## src/rtl/i2c_slave_ctrl.sv

```systemverilog
// Sequencing controller for an I2C slave transmitter: address ACK decision, shift enables,
// TX FIFO pop and SDA output-mode select, driven by timer and bus-condition strobes.
module i2c_slave_ctrl (
  input  logic       clk,
  input  logic       rst,
  input  logic       start_found,
  input  logic       stop_found,
  input  logic       byte_received,
  input  logic       ack_prep,
  input  logic       check_ack,
  input  logic       ack_done,
  input  logic       rw_mode,
  input  logic       address_match,
  input  logic       sda_in,
  input  logic       tx_fifo_empty,
  output logic       rx_enable,
  output logic       tx_enable,
  output logic       load_data,
  output logic       read_enable,
  output logic [1:0] sda_mode,
  output logic       underrun,
  output logic [7:0] bytes_sent
);

  typedef enum logic [3:0] {
    StIdle     = 4'd0,
    StAddr     = 4'd1,
    StDecide   = 4'd2,
    StAckAddr  = 4'd3,
    StNackAddr = 4'd4,
    StLoad     = 4'd5,
    StTx       = 4'd6,
    StWaitAck  = 4'd7,
    StAcked    = 4'd8,
    StWaitStop = 4'd9
  } state_e;

  state_e     state_q, state_d;
  logic       underrun_q, underrun_d;
  logic [7:0] bytes_sent_q, bytes_sent_d;

  // The ACK window opening needs no action: sda_mode is already set by the state.
  logic unused_ack_prep;
  assign unused_ack_prep = ack_prep;

  always_comb begin
    state_d = state_q;
    if (state_q == StIdle) begin
      if (start_found) state_d = StAddr;
    end else if (stop_found) begin
      state_d = StIdle;
    end else if (start_found) begin
      state_d = StAddr;
    end else begin
      case (state_q)
        StAddr:     if (byte_received) state_d = StDecide;
        StDecide:   state_d = (address_match && rw_mode) ? StAckAddr : StNackAddr;
        StAckAddr:  if (ack_done) state_d = StLoad;
        StNackAddr: if (ack_done) state_d = StIdle;
        StLoad:     state_d = StTx;
        StTx:       if (byte_received) state_d = StWaitAck;
        StWaitAck:  if (check_ack) state_d = sda_in ? StWaitStop : StAcked;
        StAcked:    if (ack_done) state_d = StLoad;
        StWaitStop: state_d = StWaitStop;
        default:    state_d = StIdle;
      endcase
    end
  end

  always_comb begin
    bytes_sent_d = bytes_sent_q;
    if (state_d == StAddr) begin
      bytes_sent_d = 8'd0;
    end else if (state_q == StWaitAck && state_d == StAcked) begin
      bytes_sent_d = bytes_sent_q + 8'd1;
    end
    underrun_d = underrun_q | (state_q == StLoad && tx_fifo_empty);
  end

  always_ff @(posedge clk or posedge rst) begin
    if (rst) begin
      state_q      <= StIdle;
      underrun_q   <= 1'b0;
      bytes_sent_q <= 8'd0;
    end else begin
      state_q      <= state_d;
      underrun_q   <= underrun_d;
      bytes_sent_q <= bytes_sent_d;
    end
  end

  // Outputs decode from state_q only, so an asynchronous reset releases SDA immediately.
  always_comb begin
    rx_enable   = 1'b0;
    tx_enable   = 1'b0;
    load_data   = 1'b0;
    read_enable = 1'b0;
    sda_mode    = 2'd0;
    case (state_q)
      StAddr:     rx_enable = 1'b1;
      StAckAddr:  sda_mode = 2'd1;
      StNackAddr: sda_mode = 2'd2;
      StLoad: begin
        load_data   = 1'b1;
        read_enable = !tx_fifo_empty;
      end
      StTx: begin
        tx_enable = 1'b1;
        sda_mode  = 2'd3;
      end
      default: ;
    endcase
  end

  assign underrun   = underrun_q;
  assign bytes_sent = bytes_sent_q;

endmodule

```

## config.mk

```make
export PLATFORM = ihp-sg13g2
export DESIGN_NAME = i2c_slave_ctrl
export DESIGN_NICKNAME = d
export VERILOG_FILES = /design/src/rtl/i2c_slave_ctrl.sv
export SDC_FILE = /design/constraint.sdc
export NUM_CORES = 1
export LEC_CHECK = 0
export CORE_AREA = 30 30 93 96
export CTS_CLUSTER_SIZE = 7
export DETAILED_ROUTE_END_ITERATION = 12
export DIE_AREA = 0 0 123 126
export DONT_BUFFER_PORTS = 1
export HOLD_SLACK_MARGIN = 0.15
export PLACE_DENSITY = 0.62
export REMOVE_ABC_BUFFERS = 1
export SYNTH_ARGS = -nofsm -noshare
export SYNTH_HDL_FRONTEND = slang
export SYNTH_SLANG_ARGS = --single-unit
```

## constraint.sdc

```tcl
create_clock -name clk -period 1.7 [get_ports clk]
set_clock_uncertainty 0.1 [all_clocks]
set_input_delay 0.34 -clock clk [delete_from_list [all_inputs] [get_ports clk]]
set_output_delay 0.34 -clock clk [all_outputs]
set_load 0.05 [all_outputs]
```

* Word-level counts from Yosys, hierarchy flattened
Cells that the tools add are included. Widths: inputs -> output; s select.
Storage, ports and cells: register bits after elaboration 13, logic and storage cells 42, memories kept 0, memory bits (read-only) 0, latch bits 0, bits in writable memories 0
Cells by class: reduce and logical (&&, ||, !) cells 7, muxes and demuxes 19, add/sub/neg operators 1, multipliers 0, equality and inequality tests 11, bitwise gates (word level) 1, div/mod/pow operators 0, order comparisons 0, shift-type cells 0
Operators by type and width (count):
- $mux 4 | 9
- $pmux 4 s8 | 1
- $eq 4x3->1 const B | 4
- $mux 8 | 2
- $eq 4x4->1 const B | 3
- $add 8x1->8 const B | 1
- $eq 4x1->1 const B | 2
- $eq 4x2->1 const B | 2
- $pmux 2 s3 | 1
- $mux 1 | 5
- $logic_not 4->1 | 1
- $logic_and 1x1->1 | 3
- $mux 3 | 1
- $reduce_bool 2->1 | 1
- $reduce_or 2->1 | 1
- $logic_not 1->1 | 1
- $or 1x1->1 | 1

* Logic depth before layout (Yosys ltp)
Gate-level depths: netlist of run 1.
depth in word-level cells 10, depth in mapped cells 7

* Worst setup path after synthesis of run 1
No wires, ideal clock.
path type input to register, from input port stop_found, to register bytes_sent_q[7] (netlist: bytes_sent[7]), buffers on the path 1, arrival 1.142 ns, cell stages on the path 7, slack 0.327 ns, required time 1.470 ns, cells stage by stage or2_1 -> buf_4 -> nor4_2 -> o21ai_1 -> nor4_2 -> xnor2_1 -> nor2_1
On the way: longest elaborated chain between the ends 5
Ends and longest elaborated chain:
- from (decl) | line 7 | input logic stop_found,
- $mux 4 * | line 50 | end else if (stop_found) begin
- $mux 4 * | line 48 | if (state_q == StIdle) begin
- $eq 4x4->1 | line 74 | end else if (state_q == StWaitAck && state_d == StAcked) begin
- $logic_and 1x1->1 | line 74
- $reduce_bool 2->1 (no line)
- to (signal assigned) | line 88 | bytes_sent_q <= bytes_sent_d;
- to (decl) | line 40 | logic [7:0] bytes_sent_q, bytes_sent_d;
Every way passes the cells marked *; elsewhere a longest branch is shown, timed or not. A chain may end at the register's enable or synchronous reset.

* Final worst setup path of run 1
from register state_q[2], to output port sda_mode[0]
On the way: longest elaborated chain between the ends 2
Ends and longest elaborated chain:
- from (decl) | line 38 | state_e state_q, state_d;
- from (signal assigned) | line 82 | state_q <= StIdle;
- from (signal assigned) | line 86 | state_q <= state_d;
- $eq 4x3->1 or $eq 4x2->1 (tied branches) | line 99 | case (state_q)
- $pmux 2 s3 * | line 99
- to (decl) | line 20 | output logic [1:0] sda_mode,
Marks and branches as above.

==> results by group, run 1 <==
Global routing
  • Vias in the first global route: between 700 and 800
  • Largest net degree at the start of global routing: 9
  • First-pass GRT wire length: 5.01 mm
  • Gr usage total: under 10%
  • Initial antenna violation count: 0
  • GR Overflow Total: 0

Die
  • Die width: approximately 120 µm
  • Tapcells: 0
  • Die height: about 130 µm
  • Area of the die: approximately 0.015 mm²
  • Core area: ~0.0040 mm²
  • Initial Util: around 41%
  • Site Rows: 17
  • IO Pins: 27

Run status
  • Status: completed

Route
  • Metal4 wire len: about 77 µm
  • Final wirelength: approximately 3.4 mm
  • Routed length per instance: roughly 27 µm
  • Via count: roughly 760
  • Metal2 wire length: approximately 1.7 mm
  • Metal3 Wirelength: between 1.5 and 2 mm
  • DR vias/cell: a little over 6
  • Antenna-violating nets left: 0
  • First-pass DRT Iterations: 4
  • Residual DRC: 0
  • Drt initial violations: 55

Placed design
  • DP Cell Count: 119
  • Detailed Place HPWL: about 2.8 mm
  • I/O Buffers: 0
  • Placer Congestion: around 0.5

STA
  • Fin crit share: 88.4%
  • Setup Viol. Count Final: 0
  • Worst slew pin tran: roughly 0.41 ns
  • Minimum clock period: approximately 1.5 ns
  • Hold Vio Cnt, Final: 0
  • Hold slack: around 0.19 ns
  • Max-fanout violation count: 0
  • Final setup TNS: 0 ns
  • Highest clock rate: 665 MHz
  • Rel. slew slack: 83.8%
  • RSZ-0062 raised after global routing: no
  • Max Slew Vio Count: 0

Pwr
  • Peak VDD IR: 2.23 mV
  • Pwr/cell area: between 300 and 400 mW/mm²
  • Leakage: 148 nW
  • Tot Pwr: around 0.60 mW

Synth
  • Ys Warns: 1
  • Synth Register Bits: 13
  • Synthesized area: 0.00166 mm²
  • Synthesized area per cell: between 15 and 20 µm²
  • Cells after Synth: 110
  • Distinct cells, synth: 28
  • Seq/Total Area, Yosys: 38.4%

CTS
  • CTS Buf Count: 3
  • Clock buffer depth: 2
  • Worst-path clk slew: roughly 0.080 ns
  • Clk Latency, worst-skew pair: approximately 0.17 ns
  • Hold Buf Count CTS: 0
  • CTS tree: done
  • H-tree levels: 1
  • Post-CTS setup buffer count: 0
  • CTS Root Cell: buf_2
  • Post-CTS resize count: 0
  • Sink Count: 13

Worst setup path
  • WP data required: ~1.3 ns
  • Setup Crit Path Kind: register to output port
  • CP Cell Sequence: buf_1 > xor2_1 > and3_1
  • Data arrival, critical path: 1.06 ns
  • Setup crit start kind: register
  • CP max-delay cell: dfrbpq_1
  • Crit Path Max Fanout: 8
  • Crit end category: output port
  • Slowest cell delay on critical path: 0.30 ns

Finish
  • Fillers: between 200 and 300
  • Final non-filler cell total: 123
  • Reg area: between 600 and 700 µm²
  • Area growth from synthesis to layout: 1.20%
  • Ant diodes: 0
  • Util after Layout: a little over two fifths
  • Fraction of layout cells with a size suffix above 1: around 8.9%
  • Area of the multi-input gates: roughly 870 µm²
  • Final nets: around 140

Flow run
  • Max-cap violations: 0

Worst hold path
  • Hold Path Class: primary input to register
[worst paths after layout]
path                            endpoint  cells after the start          start  slack, ns
max                          sda_mode[0]                      3     state_q[2]       0.20
min reg2reg                     underrun                      1       underrun       0.36
max reg2reg                bytes_sent[6]                      8     state_q[2]       0.22
min                             underrun                      1  tx_fifo_empty       0.19
max in group asynchronous  bytes_sent[7]                      2            rst       0.87
min in group asynchronous     state_q[2]                      1            rst       0.35
[power by group]
group,switching [mW],internal (mW)
registers,0.0137,0.420
clock network,0.0605,0.0373
logic,0.0440,0.0229
total,0.118,0.480
[cells by family (layout without fill, tap and decap cells)]
logic type	count (synthesis)	in the layout	share of synthesized area, %
simple gates	60	60	34.5
compound gates	16	16	10.2
flops	13	13	38.4
buf+inv	12	25	9.08
xor+xnor	9	9	7.88
[stage by stage]
step | instance area, µm² | setup slack (ns)
after detailed placement | 1650 | 0.223
after CTS | 1680 | 0.187
after global placement | 1650 | 0.260
after floorplan | 1550 | 0.324
after global routing | 1680 | 0.111
final | 1680 | 0.197
[metal layers]
| metal | vias to the layer above | global-route usage (%) | share of wire [%] |
|---|---|---|---|
| Metal1 | 405 | - | - |
| Metal2 | 351 | 7.56 | 51 |
| Metal3 | 8 | 4.52 | 46 |
| Metal4 | 0 | 0 | 2.3 |
| Metal5 | - | 0 | 0 |
[cell usage after synthesis (all sizes together)]
cell | n | share of area (%)
nand3 | 1 | 0.55
nor3 | 7 | 3.8
a221oi | 1 | 0.88
xor2 | 2 | 1.8
nor2 | 22 | 10
nor4 | 6 | 5.9
and2 | 3 | 1.6
inv | 8 | 2.6
o21ai | 5 | 2.7
nand3b | 1 | 0.77
nor2b | 2 | 1.3
nand2 | 6 | 2.6
a22oi | 4 | 2.6
a21o | 3 | 2.3
nand2b | 8 | 5.0
or2 | 1 | 0.55
buf | 4 | 6.5
and3 | 2 | 1.5
nand4 | 1 | 0.66
a21oi | 3 | 1.6
dfrbpq | 13 | 38
xnor2 | 7 | 6.1
[final cells by class]
class | instances | share of cell area (%)
Clock buffer | 3 | 1.62
Clock inverter | 1 | 0.324
Inverter | 8 | 2.59
Multi-Input combinational cell | 85 | 51.9
Sequential cell | 13 | 37.9
Timing Repair Buffer | 13 | 5.62
[sequential cells by signal, indices dropped and copies added (netlist names)]
name and cells:
bytes_sent 8, state_q 4, underrun 1
[worst max-delay path: cells and delay by family, from the launching register on]
kind	cells	cell delay (ns)
AND/OR/NAND/NOR	1	0.28
buffers and inverters	1	0.18
XOR/XNOR	1	0.12
flip-flops	1	0.30
[placed cells by master, fill, tap and decap left out, drive strengths merged]
| cell | n |
|---|---|
| nor2 | 22 |
| buf | 16 |
| dfrbpq | 13 |
| inv | 9 |
| nand2b | 8 |
| nor3 | 7 |
| xnor2 | 7 |
| nand2 | 6 |
| nor4 | 6 |
| o21ai | 5 |
| a22oi | 4 |
| and2 | 3 |
| a21oi | 3 |
| a21o | 3 |
| and3 | 2 |
| xor2 | 2 |
| nor2b | 2 |
| a221oi | 1 |
| or2 | 1 |
| nand4 | 1 |
| nand3b | 1 |
| nand3 | 1 |
No activity file was read; power rests on OpenSTA's default activity.
==> run 2, diff against run 1 <==
ABC_AREA = 1   (was default)
==> results by group, run 2 <==
Run status
  • Status: completed

Route
  • DR vias/cell: 5.43 (-13%)
  • Via count: 826 (+8.1%)
  • Residual DRC: 0 (unchanged)
  • Drt initial violations: 67 (+22%)
  • First-pass DRT Iterations: 4 (unchanged)
  • Routed length per instance: 21.5 µm (-21%)
  • Final wirelength: 3.27 mm (-2.7%)
  • Antenna-violating nets left: 0 (unchanged)

Placed design
  • Placement Cell Area: 0.00171 mm² (+4.2%)
  • Placer Congestion: 0.474 (-7.5%)
  • I/O Buffers: 0 (unchanged)
  • DP Cell Count: 148 (+24%)
  • Detailed Place HPWL: 2.79 mm (-1.4%)

Worst setup path
  • Crit Path Max Fanout: 7 (-1)
  • R2R cell count: 12 (+4)
  • WP data required: 1.26 ns (about the same)
  • Setup crit start kind: register
  • Setup Crit Path Kind: register to output port
  • Crit end category: output port
  • Reg-to-Reg Start: state_q[0]
  • Flop2flop setup slack: 0.29 ns (+0.07 ns)
  • R2R Path End: bytes_sent[7]
  • Data arrival, critical path: 1.04 ns (-0.02 ns)

STA
  • Rel. slew slack: 87.8% (+4.0 points)
  • Hold Vio Cnt, Final: 0 (unchanged)
  • Worst slew pin tran: 0.306 ns (-0.0994 ns)
  • RSZ-0062 raised after global routing: no
  • Minimum clock period: 1.48 ns (-0.0243 ns)
  • Setup Viol. Count Final: 0 (unchanged)
  • Max-fanout violation count: 0 (unchanged)
  • Fin crit share: 87.0% (-1.4 points)
  • Final setup TNS: 0 ns (unchanged)
  • Highest clock rate: 676 MHz (+1.6%)
  • Max Slew Vio Count: 0 (unchanged)

Finish
  • Util after Layout: 43.6% (+1.7 points)
  • Max FFs per register: 8 (unchanged)
  • Fillers: 272 (+2.6%)
  • Final non-filler cell total: 152 (+24%)
  • Final nets: 165 (+21%)
  • Area growth from synthesis to layout: 5.48%
  • Fraction of layout cells with a size suffix above 1: 8.55% (-0.39 points)
  • Most common cell after layout, fill and taps aside: nand2_1
  • Post-route cell area: 0.00175 mm² (+4.1%)
  • Ant diodes: 0 (unchanged)
  • Most frequent cells in the layout: 32 x nand2_1, 26 x nor2_1, 21 x inv_1

Synth
  • Synth Register Bits: 13 (unchanged)
  • Most frequent cell after synthesis: nand2_1
  • Synthesized area: 0.00166 mm² (-0.11%)
  • Top cells by count, synth: 32 x nand2_1, 26 x nor2_1, 20 x inv_1
  • Distinct cells, synth: 19 (-32%)
  • Synthesized area per cell: 11.9 µm² (-21%)
  • Ys Warns: 1 (unchanged)
  • Share of the synthesized area in the top cell type: 38.4% (+0.039 points)
  • Seq/Total Area, Yosys: 38.4% (+0.039 points)
  • Main area contributors after synthesis: dfrbpq_1 38%, nand2_1 14%, nor2_1 11%
  • Most used DFF post-synth: dfrbpq_1
  • Yosys top cell by area: dfrbpq_1
  • Cells after Synth: 139 (+26%)

Flow run
  • Max-cap violations: 0 (unchanged)

CTS
  • Clock buffer depth: 2 (unchanged)
  • Post-CTS resize count: 0 (unchanged)
  • Clk Latency, worst-skew pair: 0.18 ns (about the same)
  • CTS Root Cell: buf_2
  • Sink Count: 13 (unchanged)
  • CTS Buf Count: 3 (unchanged)
  • Worst-path clk slew: 0.08 ns (about the same)
  • Hold Buf Count CTS: 0 (unchanged)
  • Post-CTS setup buffer count: 0 (unchanged)
  • CTS tree: done
  • H-tree levels: 1 (unchanged)

Worst hold path
  • HP Start: tx_fifo_empty
  • Worst hold path depth: 1 (unchanged)
  • Hold Path Class: primary input to register
  • Hold EP: underrun

Global routing
  • Largest net degree at the start of global routing: 9 (unchanged)
  • Gr usage total: 2.98% (+0.058 points)
  • First-pass GRT wire length: 5.24 mm (+4.6%)
  • Initial antenna violation count: 0 (unchanged)
  • GR Overflow Total: 0 (unchanged)
  • Vias in the first global route: 872 (+17%)

Die
  • IO Pins: 27 (unchanged)
  • Tapcells: 0 (unchanged)
  • Area of the die: 0.0155 mm² (unchanged)
  • Site Rows: 17 (unchanged)
  • Die width: 123 µm (unchanged)
  • Initial Util: 41.3% (-0.045 points)
  • Die height: 126 µm (unchanged)
  • Core area: 0.00401 mm² (unchanged)

Pwr
  • Peak VDD IR: 3.03 mV (+36%)
  • Leakage: 142 nW (-3.9%)
  • Pwr/cell area: 346 mW/mm² (-3.0%)
run 2: cell types whose count changed in the layout (fill, tap and decap cells not counted), sizes merged, moves of 3 or more:
cell    change
nand2      +30
buf         -3
nor3        -4
nor4        -6
nor2b       +7
nand4       +4
inv        +13
o21ai       -5
nand3       +9
a22oi       -4
nand2b      -6
xnor2       -7
nor2        +8
run 2: through the flow:
step	total power, mW	hold slack, ns	setup slack, ns
final	0.604	0.198	0.221
after global routing	0.625	0.183	0.0763
after CTS	0.610	0.191	0.185
after detailed placement	0.513	0.272	0.317
after global placement	0.512	0.253	0.359
after floorplan	0.496	0.269	0.390
run 2: worst max-delay path by stage:
stage          cells after the start       endpoint  slack [ns]           from
2_1_floorplan                     10  bytes_sent[7]        0.39  bytes_sent[0]
3_3_place_gp                      10  bytes_sent[5]        0.36     state_q[3]
3_5_place_dp                      11  bytes_sent[7]        0.32     state_q[3]
4_1_cts                            5    read_enable        0.19     state_q[0]
5_1_grt                            5    read_enable        0.08     state_q[0]
6_report                           5    read_enable        0.22     state_q[0]
run 2: area by class of cell:
type | count | area (µm²) | share of cell area [%]
inverters | 21 | 120 | 6.85
clock buffers | 3 | 27.2 | 1.56
flip-flops and latches | 13 | 637 | 36.4
clock inverters | 1 | 5.44 | 0.312
repair buffers | 10 | 72.6 | 4.15
multi-input cells | 104 | 885 | 50.7
run 2: routing by layer:
layer	vias up	global-route usage (%)	routed length, µm
Metal1	467	-	-
Metal5	-	0	0
Metal4	0	0.0299	71
Metal2	344	8.93	2030
Metal3	15	3.67	1160
run 2: cell families after synthesis:
logic type,after synthesis,share of synthesized area (%)
AO/OA/AOI/OAI,5,2.96
XOR/XNOR,1,0.876
buffers and inverters,22,8.11
flip-flops,13,38.4
AND/OR/NAND/NOR,98,49.6
run 2: critical path, stage by stage (launching register included):
cell and delay (ns):
dfrbpq_1 0.27, inv_1 0.05, nor2_1 0.11, nand2_1 0.14, nor2_1 0.07, buf_1 0.22
run 2: power by group:
group	internal, mW	total (mW)	switching, mW
clock	0.0374	0.102	0.0640
sequential	0.420	0.435	0.0146
combinational	0.0208	0.0677	0.0469
==> run 3, diff against run 2 <==
ABC_AREA = default   (was 1)
REMOVE_ABC_BUFFERS = default   (was 1)
==> results by group, run 3 (same netlist as run 1, synthesis figures left out) <==
Run status
  • Status: completed

Worst setup path
  • Crit Path Max Fanout: 8 (+1)
  • Crit end category: output port
  • Setup Crit Path Kind: register to output port
  • Slowest cell delay on critical path: 0.28 ns (about the same)
  • Setup crit start kind: register
  • CP max-delay cell: and3_1
  • CP Cell Sequence: buf_1 > buf_1 > xor2_1 > and3_1
  • R2R cell count: 6 (-6)
  • Data arrival, critical path: 1.13 ns (+0.09 ns)
  • WP data required: 1.26 ns (about the same)
  • Top cell by count, worst path: buf_1

Route
  • DR vias/cell: 6.31 (+16%)
  • Routed length per instance: 26.6 µm (+24%)
  • First-pass DRT Iterations: 4 (unchanged)
  • Antenna-violating nets left: 0 (unchanged)
  • Residual DRC: 0 (unchanged)
  • Final wirelength: 3.30 mm (+1.1%)
  • Drt initial violations: 65 (-3.0%)
  • Via count: 783 (-5.2%)

Global routing
  • Largest net degree at the start of global routing: 9 (unchanged)
  • First-pass GRT wire length: 5.19 mm (-0.95%)
  • Gr usage total: 2.98% (unchanged)
  • Initial antenna violation count: 0 (unchanged)
  • GR Overflow Total: 0 (unchanged)
  • Vias in the first global route: 808 (-7.3%)

Die
  • Initial Util: 41.4% (+0.045 points)
  • Die height: 126 µm (unchanged)
  • Core area: 0.00401 mm² (unchanged)
  • IO Pins: 27 (unchanged)
  • Tapcells: 0 (unchanged)
  • Die width: 123 µm (unchanged)
  • Site Rows: 17 (unchanged)
  • Area of the die: 0.0155 mm² (unchanged)

STA
  • Rel. slew slack: 84.6% (-3.2 points)
  • Final setup TNS: 0 ns (unchanged)
  • Fin worst setup slack: 0.128 ns (-0.0933 ns)
  • Setup Viol. Count Final: 0 (unchanged)
  • Highest clock rate: 636 MHz (-5.9%)
  • Minimum clock period: 1.57 ns (+0.0933 ns)
  • Max-fanout violation count: 0 (unchanged)
  • Worst slew pin tran: 0.387 ns (+0.0813 ns)
  • Hold Vio Cnt, Final: 0 (unchanged)
  • Max Slew Vio Count: 0 (unchanged)
  • Fin crit share: 92.5% (+5.5 points)
  • RSZ-0062 raised after global routing: no

Finish
  • Most frequent cells in the layout: 20 x nor2_1, 13 x dfrbpq_1, 13 x buf_1
  • Max FFs per register: 8 (unchanged)
  • Post-route cell area: 0.00169 mm² (-3.4%)
  • Ant diodes: 0 (unchanged)
  • Fraction of layout cells with a size suffix above 1: 9.68% (+1.1 points)
  • Area growth from synthesis to layout: 1.75%
  • Final nets: 137 (-17%)
  • Most common cell after layout, fill and taps aside: nor2_1
  • Final non-filler cell total: 124 (-18%)

CTS
  • Hold Buf Count CTS: 0 (unchanged)
  • CTS tree: done
  • Sink Count: 13 (unchanged)
  • CTS Buf Count: 3 (unchanged)
  • Clk Latency, worst-skew pair: 0.17 ns (about the same)
  • H-tree levels: 1 (unchanged)
  • CTS Root Cell: buf_2
  • Post-CTS setup buffer count: 0 (unchanged)
  • Clock buffer depth: 2 (unchanged)
  • Post-CTS resize count: 0 (unchanged)
  • Worst-path clk slew: 0.08 ns (about the same)

Synth
  • Syn_nets: 122

Placed design
  • I/O Buffers: 0 (unchanged)
  • Placement Cell Area: 0.00165 mm² (-3.5%)
  • Detailed Place HPWL: 2.80 mm (+0.31%)
  • Pre-CTS setup slack: 0.229 ns (-0.0873 ns)
  • DP Cell Count: 120 (-19%)
  • Placer Congestion: 0.515 (+8.6%)

Pwr
  • Pwr/cell area: 357 mW/mm² (+3.3%)
  • Leakage: 149 nW (+4.7%)
  • Peak VDD IR: 1.75 mV (-42%)
  • Tot Pwr: 0.602 mW (-0.25%)

Worst hold path
  • Hold Path Class: primary input to register
  • Worst hold path depth: 1 (unchanged)

Flow run
  • Max-cap violations: 0 (unchanged)
run 3: where the power goes:
part	internal [mW]	total [mW]	switching (mW)
combinational	0.0239	0.0671	0.0432
sequential	0.419	0.433	0.0142
clock	0.0373	0.102	0.0643
total	0.480	0.602	0.122
run 3: critical path, delay by kind of cell, from the launching register on:
kind                      cells  cell delay, ns
and+or+nand+nor               1            0.28
DFF                           1            0.27
xor gates and xnor gates      1            0.11
buffers and inverters         2            0.30
run 3: area by class of cell:
type / instances / area, µm²
fillers: 258 / 2320
multi-input cells: 85 / 871
flip-flops and latches: 13 / 637
repair buffers: 14 / 103
inverters: 8 / 43.5
clock buffers: 3 / 27.2
clock inverters: 1 / 5.44
run 3: stage by stage:
stage,hold slack (ns),utilization (%)
CTS,0.171,42.1
floorplan,0.321,-
global placement,0.343,41.3
finish,0.182,42.1
detailed placement,0.346,41.3
global route,0.165,42.1
run 3: final timing paths:
check                                endpoint     startpoint  slack (ns)
worst max-delay path              sda_mode[0]     state_q[2]        0.13
worst min-delay path                 underrun  tx_fifo_empty        0.18
worst max register to register  bytes_sent[3]     state_q[1]        0.26
worst min register to register       underrun       underrun        0.36
max in group asynchronous            underrun            rst        0.91
min in group asynchronous       bytes_sent[2]            rst        0.32
run 3: routing by layer:
| layer | share of wire [%] | GRT usage, % | routed length [µm] | up-vias |
|---|---|---|---|---|
| Metal1 | - | - | - | 407 |
| Metal2 | 51 | 7.59 | 1690 | 357 |
| Metal3 | 46 | 4.71 | 1530 | 19 |
| Metal4 | 2.4 | 0 | 78 | 0 |
| Metal5 | 0 | 0 | 0 | - |
